==> src/rtl/ascon_bdi_packer_pkg.sv <==
// +----------------------------------------------------------------------+
// | ascon_bdi_packer_pkg: shared word geometry, segment type codes and   |
// | pack-register state encoding for the Ascon bdi byte packer.          |
// | Revision: 1.0                                                        |
// +----------------------------------------------------------------------+
`default_nettype none

package ascon_bdi_packer_pkg;

    localparam int CCW   = 32;
    localparam int CCWD8 = CCW / 8;

    localparam logic [3:0] D_NONCE = 4'h1;
    localparam logic [3:0] D_AD    = 4'h2;
    localparam logic [3:0] D_MSG   = 4'h4;
    localparam logic [3:0] D_TAG   = 4'h8;

    typedef enum logic [1:0] {
        EMPTY = 2'd0,
        PART  = 2'd1,
        FULL  = 2'd2
    } pack_st_t;

endpackage

`default_nettype wire

==> src/rtl/ascon_bdi_packer_if.sv <==
// +----------------------------------------------------------------------+
// | ascon_bdi_packer_if: byte-stream input and packed bdi word output    |
// | of the packer. slave = packer view, master = environment view.       |
// | Revision: 1.0                                                        |
// +----------------------------------------------------------------------+
`default_nettype none

interface ascon_bdi_packer_if #(
    parameter int CCW = 32
) ();
    logic [7:0]       s_data;
    logic             s_valid;
    logic             s_ready;
    logic [3:0]       s_type;
    logic             s_eot;
    logic             s_eoi;

    logic [CCW-1:0]   bdi;
    logic [CCW/8-1:0] bdi_valid;
    logic             bdi_ready;
    logic [3:0]       bdi_type;
    logic             bdi_eot;
    logic             bdi_eoi;

    modport slave (
        input  s_data, s_valid, s_type, s_eot, s_eoi,
        output s_ready,
        output bdi, bdi_valid, bdi_type, bdi_eot, bdi_eoi,
        input  bdi_ready
    );

    modport master (
        output s_data, s_valid, s_type, s_eot, s_eoi,
        input  s_ready,
        input  bdi, bdi_valid, bdi_type, bdi_eot, bdi_eoi,
        output bdi_ready
    );
endinterface

`default_nettype wire

==> src/rtl/ascon_word_reg.sv <==
// +----------------------------------------------------------------------+
// | ascon_word_reg: valid/ready output register holding one packed word  |
// | with byte mask, type, eot and eoi. Valid is a non-zero mask.         |
// | Revision: 1.0                                                        |
// +----------------------------------------------------------------------+
`default_nettype none

module ascon_word_reg #(
    parameter int CCW = 32
) (
    input  logic             clk,
    input  logic             rst_n,
    input  logic             load,
    input  logic [CCW-1:0]   load_data,
    input  logic [CCW/8-1:0] load_mask,
    input  logic [3:0]       load_type,
    input  logic             load_eot,
    input  logic             load_eoi,
    input  logic             ready,
    output logic             free,
    output logic [CCW-1:0]   data,
    output logic [CCW/8-1:0] mask,
    output logic [3:0]       word_type,
    output logic             eot,
    output logic             eoi
);

    // Free when empty or when the held word is handed off this cycle.
    assign free = ~(|mask) | ready;

    always_ff @(posedge clk or negedge rst_n) begin
        if (!rst_n) begin
            data      <= '0;
            mask      <= '0;
            word_type <= '0;
            eot       <= 1'b0;
            eoi       <= 1'b0;
        end else if (load) begin
            data      <= load_data;
            mask      <= load_mask;
            word_type <= load_type;
            eot       <= load_eot;
            eoi       <= load_eoi;
        end else if ((|mask) && ready) begin
            data      <= '0;
            mask      <= '0;
            word_type <= '0;
            eot       <= 1'b0;
            eoi       <= 1'b0;
        end
    end

endmodule

`default_nettype wire

==> src/rtl/ascon_bdi_packer.sv <==
// +----------------------------------------------------------------------+
// | ascon_bdi_packer: packs a typed byte stream into CCW-bit bdi words.  |
// | Optional ASCON_PACKER_CNT_EN adds the 16-bit byte_cnt output.        |
// | Revision: 1.0                                                        |
// +----------------------------------------------------------------------+
`default_nettype none

module ascon_bdi_packer
    import ascon_bdi_packer_pkg::*;
#(
    parameter int CCW = ascon_bdi_packer_pkg::CCW
) (
    input  logic                clk,
    input  logic                rst_n,
    ascon_bdi_packer_if.slave   bus,
`ifdef ASCON_PACKER_CNT_EN
    output logic [15:0]         byte_cnt,
`endif
    output logic                err
);

    localparam int CCWD8 = CCW / 8;
    localparam int CW    = $clog2(CCWD8 + 1);

    pack_st_t         state, state_nx;
    logic [CCW-1:0]   pdata, pdata_nx, wdata, ld_data;
    logic [CW-1:0]    pcnt, pcnt_nx, wcnt, ld_cnt;
    logic [3:0]       ptype, ptype_nx, wtype, ld_type;
    logic             peot, peot_nx, peoi, peoi_nx, ld_eot, ld_eoi;
    logic             err_r, err_nx;
    logic             ld, free, type_chg, accept;
    logic [CCWD8-1:0] ld_mask;

    assign type_chg    = (state == PART) && bus.s_valid && (bus.s_type != ptype);
    assign bus.s_ready = rst_n && (state != FULL) && !type_chg;
    assign accept      = bus.s_valid && bus.s_ready;
    assign err         = err_r;

    always_ff @(posedge clk or negedge rst_n) begin
        if (!rst_n) state <= EMPTY;
        else        state <= state_nx;
    end

    always_ff @(posedge clk or negedge rst_n) begin
        if (!rst_n) begin
            pdata <= '0;
            pcnt  <= '0;
            ptype <= '0;
            peot  <= 1'b0;
            peoi  <= 1'b0;
            err_r <= 1'b0;
        end else begin
            pdata <= pdata_nx;
            pcnt  <= pcnt_nx;
            ptype <= ptype_nx;
            peot  <= peot_nx;
            peoi  <= peoi_nx;
            err_r <= err_nx;
        end
    end

    always_comb begin
        state_nx = state;
        pdata_nx = pdata;
        pcnt_nx  = pcnt;
        ptype_nx = ptype;
        peot_nx  = peot;
        peoi_nx  = peoi;
        err_nx   = err_r;
        ld       = 1'b0;
        ld_data  = pdata;
        ld_cnt   = pcnt;
        ld_type  = ptype;
        ld_eot   = peot;
        ld_eoi   = peoi;
        wdata    = pdata;
        for (int i = 0; i < CCWD8; i++) begin
            if (i == int'(pcnt)) wdata[8*i +: 8] = bus.s_data;
        end
        wcnt  = pcnt + 1'b1;
        wtype = (state == EMPTY) ? bus.s_type : ptype;

        case (state)
            FULL: begin
                if (free) begin
                    ld       = 1'b1;
                    state_nx = EMPTY;
                end
            end
            default: begin
                if (type_chg) begin
                    // Close the held word as end-of-segment; the new-type byte waits a cycle.
                    err_nx  = 1'b1;
                    ld_eot  = 1'b1;
                    ld_eoi  = 1'b0;
                    peot_nx = 1'b1;
                    peoi_nx = 1'b0;
                    if (free) begin
                        ld       = 1'b1;
                        state_nx = EMPTY;
                    end else begin
                        state_nx = FULL;
                    end
                end else if (accept) begin
                    if (bus.s_eoi && !bus.s_eot) err_nx = 1'b1;
                    ld_data  = wdata;
                    ld_cnt   = wcnt;
                    ld_type  = wtype;
                    ld_eot   = bus.s_eot;
                    ld_eoi   = bus.s_eot && bus.s_eoi;
                    pdata_nx = wdata;
                    pcnt_nx  = wcnt;
                    ptype_nx = wtype;
                    peot_nx  = ld_eot;
                    peoi_nx  = ld_eoi;
                    if ((wcnt == CW'(CCWD8)) || bus.s_eot) begin
                        if (free) begin
                            ld       = 1'b1;
                            state_nx = EMPTY;
                        end else begin
                            state_nx = FULL;
                        end
                    end else begin
                        state_nx = PART;
                    end
                end
            end
        endcase

        // Anything handed to the output leaves the pack register clean for the next word.
        if (ld) begin
            pdata_nx = '0;
            pcnt_nx  = '0;
            ptype_nx = '0;
            peot_nx  = 1'b0;
            peoi_nx  = 1'b0;
        end

        for (int i = 0; i < CCWD8; i++) begin
            ld_mask[i] = (i < int'(ld_cnt));
        end
    end

    ascon_word_reg #(.CCW(CCW)) u_word_reg (
        .clk       (clk),
        .rst_n     (rst_n),
        .load      (ld),
        .load_data (ld_data),
        .load_mask (ld_mask),
        .load_type (ld_type),
        .load_eot  (ld_eot),
        .load_eoi  (ld_eoi),
        .ready     (bus.bdi_ready),
        .free      (free),
        .data      (bus.bdi),
        .mask      (bus.bdi_valid),
        .word_type (bus.bdi_type),
        .eot       (bus.bdi_eot),
        .eoi       (bus.bdi_eoi)
    );

`ifdef ASCON_PACKER_CNT_EN
    logic eoi_hs;
    assign eoi_hs = (|bus.bdi_valid) && bus.bdi_ready && bus.bdi_eoi;

    always_ff @(posedge clk or negedge rst_n) begin
        if (!rst_n) begin
            byte_cnt <= '0;
        end else if (eoi_hs) begin
            byte_cnt <= accept ? 16'd1 : 16'd0;
        end else if (accept && (byte_cnt != 16'hFFFF)) begin
            byte_cnt <= byte_cnt + 16'd1;
        end
    end
`endif

endmodule

`default_nettype wire
==> src/flat_wrapper.sv <==
// flat-port wrapper written by rule: the top's interface ports become plain ports
module ascon_bdi_packer_flat import ascon_bdi_packer_pkg::*;
#(
    parameter int CCW = ascon_bdi_packer_pkg::CCW
)
  (clk, rst_n, err, bus_s_data, bus_s_valid, bus_s_type, bus_s_eot, bus_s_eoi, bus_s_ready, bus_bdi, bus_bdi_valid, bus_bdi_type, bus_bdi_eot, bus_bdi_eoi, bus_bdi_ready);
  ascon_bdi_packer_if #(.CCW(CCW)) bus_i ();
  input  logic clk;
  input  logic rst_n;
  output logic err;
  input wire logic [$bits(bus_i.s_data)-1:0] bus_s_data;
  input wire logic [$bits(bus_i.s_valid)-1:0] bus_s_valid;
  input wire logic [$bits(bus_i.s_type)-1:0] bus_s_type;
  input wire logic [$bits(bus_i.s_eot)-1:0] bus_s_eot;
  input wire logic [$bits(bus_i.s_eoi)-1:0] bus_s_eoi;
  output wire logic [$bits(bus_i.s_ready)-1:0] bus_s_ready;
  output wire logic [$bits(bus_i.bdi)-1:0] bus_bdi;
  output wire logic [$bits(bus_i.bdi_valid)-1:0] bus_bdi_valid;
  output wire logic [$bits(bus_i.bdi_type)-1:0] bus_bdi_type;
  output wire logic [$bits(bus_i.bdi_eot)-1:0] bus_bdi_eot;
  output wire logic [$bits(bus_i.bdi_eoi)-1:0] bus_bdi_eoi;
  input wire logic [$bits(bus_i.bdi_ready)-1:0] bus_bdi_ready;
  assign bus_i.s_data = bus_s_data;
  assign bus_i.s_valid = bus_s_valid;
  assign bus_i.s_type = bus_s_type;
  assign bus_i.s_eot = bus_s_eot;
  assign bus_i.s_eoi = bus_s_eoi;
  assign bus_s_ready = bus_i.s_ready;
  assign bus_bdi = bus_i.bdi;
  assign bus_bdi_valid = bus_i.bdi_valid;
  assign bus_bdi_type = bus_i.bdi_type;
  assign bus_bdi_eot = bus_i.bdi_eot;
  assign bus_bdi_eoi = bus_i.bdi_eoi;
  assign bus_i.bdi_ready = bus_bdi_ready;
  ascon_bdi_packer #(.CCW(CCW)) u_core (.clk(clk), .rst_n(rst_n), .bus(bus_i), .err(err));
endmodule
==> config.mk <==
export PLATFORM = asap7
export DESIGN_NAME = ascon_bdi_packer_flat
export DESIGN_NICKNAME = d
export VERILOG_FILES = /design/src/rtl/ascon_bdi_packer_pkg.sv /design/src/rtl/ascon_bdi_packer_if.sv /design/src/rtl/ascon_word_reg.sv /design/src/rtl/ascon_bdi_packer.sv /design/src/flat_wrapper.sv
export SDC_FILE = /design/constraint.sdc
export NUM_CORES = 1
export LEC_CHECK = 0
export BUFFER_PORTS_ARGS = -buffer_cell BUFx2_ASAP7_75t_R
export CORE_AREA = 1.5 1.5 13.2 13.4
export CORNER = TC
export CTS_CLUSTER_DIAMETER = 10
export CTS_CLUSTER_SIZE = 12
export DETAILED_ROUTE_END_ITERATION = 6
export DIE_AREA = 0 0 14.7 14.9
export MAX_ROUTING_LAYER = M5
export PLACE_DENSITY = 0.67
export SLEW_MARGIN = 15
export SYNTH_ARGS = -nofsm -noshare
export SYNTH_HDL_FRONTEND = slang
export SYNTH_SLANG_ARGS = --single-unit
==> constraint.sdc <==
# times in ps, capacitances in fF
create_clock -name clk -period 400 [get_ports clk]
set_input_delay 120 -clock clk [delete_from_list [all_inputs] [get_ports clk]]
set_output_delay 120 -clock clk [all_outputs]
set_load 10 [all_outputs]
==> metrics.csv, run 1 <==
metric,value,unit
cap_violations,0,
cts.path.max_buffers,2,
multiInputGateArea,23.1,sq um
postLayoutCellArea,73.1,sq um
slew_violations,0,
vias_per_cell,6.27,
grt_max_degree,71,
ant_nets,0,
finalPower,1.13,mW
ys_warn_count,1,
synth_area_leaders,"DFFASRHQNx1 (54%), NOR2x1 (9.9%), OAI22x1 (9.7%), AO21x1 (6.3%), INVx1 (4.5%)",
setup-tns-final,-4.21,ps
nNetsFinal,558,
synth_cell_types,27,
path_class,flip-flop to output port,
cts_tree,built,
syn_inst,383,
ys_ff_latch,86,
n_antenna_cell,0,
outcome,"finished, violations left",
post_drt_wl_per_cell,1.88,um
rsz0062_at_grt,yes,
ir_worst_vdd,5930,uV
synth.top_cell.area_share,54.4,%
htree_levels,3,
finalClockSkew,4.39,ps
cp-start-kind,flip-flop,
nFillCells,733,
worstPathArrival,284,ps
fin_cells,631,
routed-via-count,3955,
routed_wl,1.19,mm
remaining_drc_errors,0,
cts_buffers,9,
cts.sinks,86,
grtUsagem4,2.45,%
fin_util,54.0,%
max-slew-margin-rel,28.2,%
ys_seq_area_share,54.4,%
use_m2,16.0,%
worst_slack,-4.21,ps
dieArea,219,sq um
yosys-top-cells-count,"DFFASRHQNx1 (86), NOR2x1 (68), INVx1 (61), AO21x1 (43), OAI22x1 (40)",
clk_latency,65,ps
dp_hpwl,847,um
synth_most_common_cell,DFFASRHQNx1,
hold_violations,0,
min_path_type,primary input to asynchronous set/reset pin,
die_width,14.7,um
overflow,0,
gp_congestion,0.546,
fp.dieH,14.9,um
period_minus_slack,404,ps
synth_ff_type,DFFASRHQNx1,
placed_area,70.9,sq um
place_ws,-14.0,ps
power_density,15400,nW/um^2
area_delta_synth_final,21.9,%
critical_path_peak_fanout,2,
wl_m3,578,um
io_pins,62,
clk_pin_slew_worst_paths,27,ps
core-area,135,sq um
end_kind,output port,
hold_slack,44.2,ps
cts_root_buf,BUFx4,
async_flop_share,100,%
grt_pass1_vias,3741,
fmax,2470,MHz
p_leak,46.7,nW
wl_m2,471,um
crit_required,280,ps
yosys.area.top_type,DFFASRHQNx1,
first_pass_iters,2,
track_usage,8.91,%
worst_slew_pin_slew,230,ps
holdBufCountCts,0,
timing.final.crit_share,101,%
finalSetupViolCount,1,
use_m3,13.1,%
placed_cells,614,
grt.busiest_layer,M2,
num_rows,43,
portBuffers,61,
layout-drive-gt1-share,21.7,%
netlist_area,59.9,sq um
violations,setup timing,
routed-wl-m4,104,um
drt_iter0_drc,107,
r2r_cells,8,
start_util,44.3,%
regArea,32.6,sq um
avgSynthCellArea,0.156,sq um
grt_pass1_wl,1.91,mm
cell type report:
class	count	area share, %
clock buffers	10	1.50
clock inverters	6	1.02
inverters	61	3.65
multi-input cells	215	31.6
flip-flops and latches	86	44.6
well taps	86	3.43
tie cells	86	5.15
repair buffers	81	9.08
registers in the layout, indices dropped and copies added (netlist names), 2 cells and up:
| name | flops |
|---|---|
| u_core.pcnt | 3 |
| u_core.u_word_reg.mask | 4 |
| u_core.pdata | 32 |
| u_core.u_word_reg.word_type | 4 |
| u_core.u_word_reg.data | 32 |
| u_core.ptype | 4 |
| u_core.state | 2 |
worst max-delay path, stage by stage (launching register included):
cell	delay (ps)
DFFASRHQNx1	74
XNOR2x1	28
OR4x1	46
NAND2x1	19
AND3x4	31
BUFx12f	20
where the power goes:
group	switching, mW	internal, mW
clock	0.0941	0.0571
sequential	0.0518	0.300
combinational	0.432	0.192
worst paths after layout:
kind                                                start                        endpoint  slack (ps)
hold / removal                                      rst_n           u_core.u_word_reg.eot          44
hold reg to reg            u_core.u_word_reg.word_type[2]  u_core.u_word_reg.word_type[2]          56
max in group asynchronous                           rst_n      u_core.u_word_reg.data[15]         222
min in group clk           u_core.u_word_reg.word_type[2]  u_core.u_word_reg.word_type[2]          56
setup / recovery                          u_core.ptype[3]                     bus_s_ready          -4
setup reg to reg                          u_core.ptype[3]                  u_core.pcnt[1]          41
placed cells by master, fill, tap and decap left out, types with 2 or more instances in the layout:
| cell type | n |
|---|---|
| OA211x2 | 3 |
| BUFx2 | 59 |
| OR3x1 | 3 |
| AO211x2 | 3 |
| DFFASRHQNx1 | 86 |
| INVx1 | 61 |
| BUFx3 | 17 |
| XNOR2x2 | 4 |
| AND4x1 | 2 |
| XNOR2x1 | 4 |
| OAI22x1 | 40 |
| BUFx4 | 9 |
| AO32x1 | 4 |
| OR4x1 | 2 |
| AND3x1 | 11 |
| NAND2x1 | 11 |
| AND2x2 | 7 |
| AOI211x1 | 2 |
| INVx3 | 3 |
| TIEHIx1 | 86 |
| INVx5 | 2 |
| AO21x1 | 43 |
| BUFx6f | 4 |
| NOR2x1 | 68 |
| OAI21x1 | 2 |
metal layers:
metal	up-vias	share of wire (%)
M7	-	0
M6	0	0
M5	0	2.7
M4	37	8.8
M3	208	49
M2	2236	40
M1	1474	-
cell families (layout without fill, tap and decap cells):
group	Yosys count	count (layout)	share of synthesized area, %
XOR/XNOR	8	8	2.24
AND/OR/NAND/NOR	107	107	15.8
other	1	86	0.0730
buffers and inverters	81	158	7.27
AO/OA/AOI/OAI	100	100	20.2
flip-flops	86	86	54.4
repair_timing:
item                                    CTS  global route
endpoints found under the setup margin    1             1
gates resized for setup                   4             0
pin swaps                                 2             1
setup buffers                             1             0
No activity file was read; power rests on OpenSTA's default activity.
==> run 2: changes to the inputs <==
BUFFER_PORTS_ARGS = unset   (was -buffer_cell BUFx2_ASAP7_75t_R)
DONT_BUFFER_PORTS = 1   (was unset)
PLACE_DENSITY = 0.63   (was 0.67)
==> run 2 against run 1 <==
Effect of this change:
- critical endpoint unchanged
- register-to-register slack improved by 30 ps
- the flow now finishes without violations
- clock skew decreased by 0.58 ps
- final area fell by 7.6%
- maximum frequency is 2.1% higher
- global-route usage is 0.24 points lower
- via count down 7.3%
- clock power hardly changed
==> metrics.csv, run 2 (synthesis results as in run 1) <==
metric,value,unit
outcome,"complete, no violations",
crit_chain,XNOR2x1 -> OR4x1 -> NAND2x1 -> AND3x4,
nNetsFinal,488,
rsz0062_at_grt,yes,
remaining_drc_errors,0,
placed_area,65.8,sq um
crit_required,280,ps
max_stage_delay,72,ps
slew_violations,0,
wl_m2,451,um
timing.final.crit_share,99.0,%
max-slew-margin-rel,64.1,%
hold_violations,0,
worstPathArrival,276,ps
routed_wl,1.16,mm
period_minus_slack,396,ps
routed-wl-m4,101,um
grt_pass1_vias,3351,
start_util,44.3,%
ir_worst_vdd,5080,uV
finalClockSkew,3.80,ps
io_pins,62,
area_delta_synth_final,12.6,%
critical_path_peak_fanout,3,
final_cell_mix,"DFFASRHQNx1 (86), TIEHIx1 (86), NOR2x1 (68)",
cp-start-kind,flip-flop,
cts_resized,0,
end_kind,output port,
wl_m3,562,um
clk_pin_slew_worst_paths,25,ps
post_drt_wl_per_cell,2.06,um
cap_violations,0,
power_density,15800,nW/um^2
hold_slack,29.5,ps
routed-via-count,3668,
num_rows,43,
fp.dieH,14.9,um
crit_buf_inv,0,
postLayoutCellArea,67.5,sq um
reg.largest.list,"u_core.pdata x32, u_core.u_word_reg.data x32",
die_width,14.7,um
r2r_cells,6,
cts_tree,built,
path_delay_family,simple AND/OR/NAND/NOR gates,
dieArea,219,sq um
first_pass_iters,4,
p_leak,39.2,nW
ant_nets,0,
fmax,2530,MHz
cts.path.max_buffers,2,
core-area,135,sq um
cts_buffers,9,
cts.sinks,86,
cts_root_buf,BUFx4,
vias_per_cell,6.54,
n_antenna_cell,0,
portBuffers,0,
slowest_stage,DFFASRHQNx1,
finalSetupViolCount,0,
cp.depth,4,
overflow,0,
worst_slew_pin_slew,115,ps
clk_latency,64,ps
drt_iter0_drc,112,
dp_hpwl,803,um
holdBufCountCts,0,
grt_max_degree,91,
layout-drive-gt1-share,10.1,%
min_path_type,primary input to asynchronous set/reset pin,
htree_levels,3,
path_class,flip-flop to output port,
grt_pass1_wl,1.84,mm
track_usage,8.67,%
cts_setup_buffers,0,
gp_congestion,0.561,
==> run 2: layer usage <==
layer / GRT usage [%] / vias to the layer above / share of wire (%)
M1: - / 1335 / -
M4: 2.29 / 43 / 8.7
M2: 15.6 / 2087 / 39
M5: 2.32 / 0 / 3.4
M3: 12.5 / 203 / 49
M6: - / 0 / 0
M7: - / - / 0
==> run 2: path summary, 6_finish.rpt <==
check / startpoint / to / slack, ps
max: u_core.ptype[1] / bus_s_ready / 4
min: rst_n / u_core.u_word_reg.data[20] / 29
max reg2reg: u_core.pcnt[0] / u_core.pdata[22] / 71
min reg2reg: u_core.u_word_reg.data[29] / u_core.u_word_reg.data[29] / 56
max in group asynchronous: rst_n / u_core.peot / 330
min in group clk: bus_bdi_ready / u_core.u_word_reg.mask[0] / 44
==> run 2: cell type report <==
cell class | count | area (sq um)
fillers | 734 | 67.9
repair buffers | 11 | 1.25
flip-flops and latches | 86 | 32.6
clock buffers | 13 | 1.41
tie cells | 86 | 3.76
inverters | 61 | 2.67
clock inverters | 3 | 0.219
well taps | 86 | 2.51
multi-input cells | 215 | 23.1
==> run 2: power breakdown <==
| group | switching [mW] | internal (mW) | leakage, nW | total, mW |
|---|---|---|---|---|
| Clock | 0.0832 | 0.0650 | 1.92 | 0.148 |
| Combinational | 0.413 | 0.151 | 24.4 | 0.564 |
| Sequential | 0.0507 | 0.300 | 12.9 | 0.351 |
==> run 2: through the flow <==
| stage | power [mW] | TNS (ps) | setup slack, ps | instances | utilization [%] |
|---|---|---|---|---|---|
| 2_1_floorplan | 0.874 | 0 | 4.24 | 468 | - |
| 3_3_place_gp | 0.922 | 0 | 30.8 | 545 | 48.6 |
| 3_5_place_dp | 0.925 | 0 | 31.1 | 545 | 48.6 |
| 4_1_cts | 1.07 | 0 | 3.23 | 561 | 49.8 |
| 5_1_grt | 1.11 | -7.16 | -7.16 | 561 | 49.8 |
| 6_report | 1.06 | 0 | 3.99 | 561 | 49.8 |
==> run 2: worst register-to-register path, stage delays in order, from the launching register on <==
cell,delay (ps)
DFFASRHQNx1,88
NOR2x1,34
AO21x1,32
AO222x2,50
AND2x2,46
BUFx6f,37
NOR2x1,25
==> run 3: changes to the inputs <==
CORE_AREA = 1.5 1.5 13.9 14.1   (was 1.5 1.5 13.2 13.4)
DIE_AREA = 0 0 15.4 15.6   (was 0 0 14.7 14.9)
PLACE_DENSITY = 0.58   (was 0.63)
REMOVE_ABC_BUFFERS = 1   (was unset)
==> run 3 against run 2 <==
Effect of this change:
- the flow now finishes with violations (setup timing)
- clock skew up 0.37 ps
- non-clock buffer count rose by 4
- largest power group unchanged
- routed wire length is 0.35% lower
- power grew 1.5%
- via count is 1.4% lower
- sequential power barely moved
- critical endpoint unchanged
- worst setup slack got worse by 4.6 ps
- first-iteration DRC count is 50% lower
- cell count up 1.8%
- maximum frequency fell by 1.2%
- register-to-register slack got worse by 11 ps
==> metrics.csv, run 3 (synthesis results as in run 1) <==
metric,value,unit
holdBufCountCts,0,
ir_worst_vdd,3550,uV
area_delta_synth_final,13.6,%
io_pins,62,
vias_per_cell,6.33,
nNetsFinal,492,
r2r_setup_slack,60,ps
grt_pass1_wl,1.83,mm
finalPower,1.08,mW
cts_resized,0,
min_path_type,primary input to asynchronous set/reset pin,
slew_violations,0,
violations,setup timing,
grt_max_degree,91,
routed_wl,1.15,mm
cap_violations,0,
first_pass_iters,3,
r2r_start,u_core.ptype[3],
path_class,flip-flop to output port,
gp_congestion,0.579,
fp.dieH,15.6,um
hold_violations,0,
die_width,15.4,um
clk_pin_slew_worst_paths,25,ps
cp-start-kind,flip-flop,
final_cell_mix,"DFFASRHQNx1 (86), TIEHIx1 (86), NOR2x1 (68)",
power_density,15900,nW/um^2
ant_nets,0,
rsz0062_at_grt,yes,
dp_hpwl,779,um
wl_m2,474,um
layout-drive-gt1-share,10.6,%
end_kind,output port,
reg.largest.list,"u_core.pdata x32, u_core.u_word_reg.data x32",
r2r_cells,8,
timing.final.crit_share,100,%
setup-tns-final,-0.627,ps
routed-wl-m4,98,um
remaining_drc_errors,0,
portBuffers,0,
fmax,2500,MHz
worst_slew_pin_slew,130,ps
cts_buffers,9,
start_util,39.0,%
wl_m3,522,um
outcome,"finished, violations left",
crit_required,280,ps
drt_iter0_drc,56,
num_rows,46,
n_antenna_cell,0,
p_leak,40.1,nW
dieArea,240,sq um
grt_pass1_vias,3429,
cts.sinks,86,
routed-via-count,3615,
max-slew-margin-rel,59.4,%
cts_tree,built,
worstPathArrival,281,ps
critical_path_peak_fanout,2,
finalSetupViolCount,1,
overflow,0,
period_minus_slack,401,ps
clk_latency,64,ps
worst_slack,-0.627,ps
rr_endpoint,u_core.u_word_reg.data[9],
track_usage,7.73,%
htree_levels,3,
cts_root_buf,BUFx4,
post_drt_wl_per_cell,2.02,um
cts.path.max_buffers,2,
finalClockSkew,4.17,ps
core-area,154,sq um
==> run 3: cell types whose count changed in the layout (fill, tap and decap cells not counted) <==
cell | before | now
BUFx6f | 5 | 6
BUFx3 | 6 | 9
AND3x4 | 1 | 0
INVx3 | 3 | 1
BUFx10 | 0 | 1
AND3x1 | 11 | 12
INVx4 | 0 | 1
==> run 3: worst max path at each step <==
stage / start / to / slack, ps / cells after the start
after floorplan: bus_s_type[1] / u_core.u_word_reg.data[0] / -207 / 6
after global placement: bus_s_type[3] / bus_s_ready / 23 / 5
after detailed placement: bus_s_type[1] / bus_s_ready / 21 / 5
after CTS: u_core.ptype[0] / bus_s_ready / -2 / 5
after global routing: u_core.ptype[3] / bus_s_ready / -13 / 5
final: u_core.ptype[3] / bus_s_ready / -0.6 / 5
==> run 3: where the power goes <==
part / internal (mW) / switching (mW) / total (mW)
clock: 0.0746 / 0.0833 / 0.158
combinational: 0.156 / 0.415 / 0.571
sequential: 0.300 / 0.0507 / 0.351
total: 0.530 / 0.549 / 1.08
==> run 3: area by class of cell <==
class	instances	area [sq um]
clock inverters	2	0.160
flip-flops and latches	86	32.6
repair buffers	15	1.66
multi-input cells	215	22.9
inverters	61	2.67
tie cells	86	3.76
well taps	92	2.68
fillers	786	85.5
clock buffers	14	1.62
==> run 3: metrics by stage <==
step	cell area (sq um)	std cells	util, %	setup slack, ps	hold slack (ps)
detailed placement	66.1	553	43.1	20.9	57.3
floorplan	62.0	448	-	-207	55.5
global placement	66.1	553	43.1	22.8	57.2
CTS	68.0	570	44.3	-2.04	27.5
finish	68.1	571	44.3	-0.627	28.9
global route	68.1	571	44.3	-13.5	22.8
==> run 3: critical path: stages (launching register included) <==
cell and delay (ps):
DFFASRHQNx1 69, XNOR2x1 26, OR4x1 45, NAND2x1 20
AND3x1 30, BUFx6f 24
==> run 3: layer usage <==
layer  track usage (%)  share of wire [%]  up-vias
M7                   -                  0        -
M6                   -                  0        0
M5                2.47                4.9        0
M4                2.45                8.5       42
M3                10.8                 45      170
M2                13.6                 41     2059
M1                   -                  -     1344
==> run 3: timing repair <==
item | 4_1_cts | 5_1_grt
pin swaps | 2 | 2
setup buffers | 1 | 1
endpoints found under the setup margin | 1 | 1
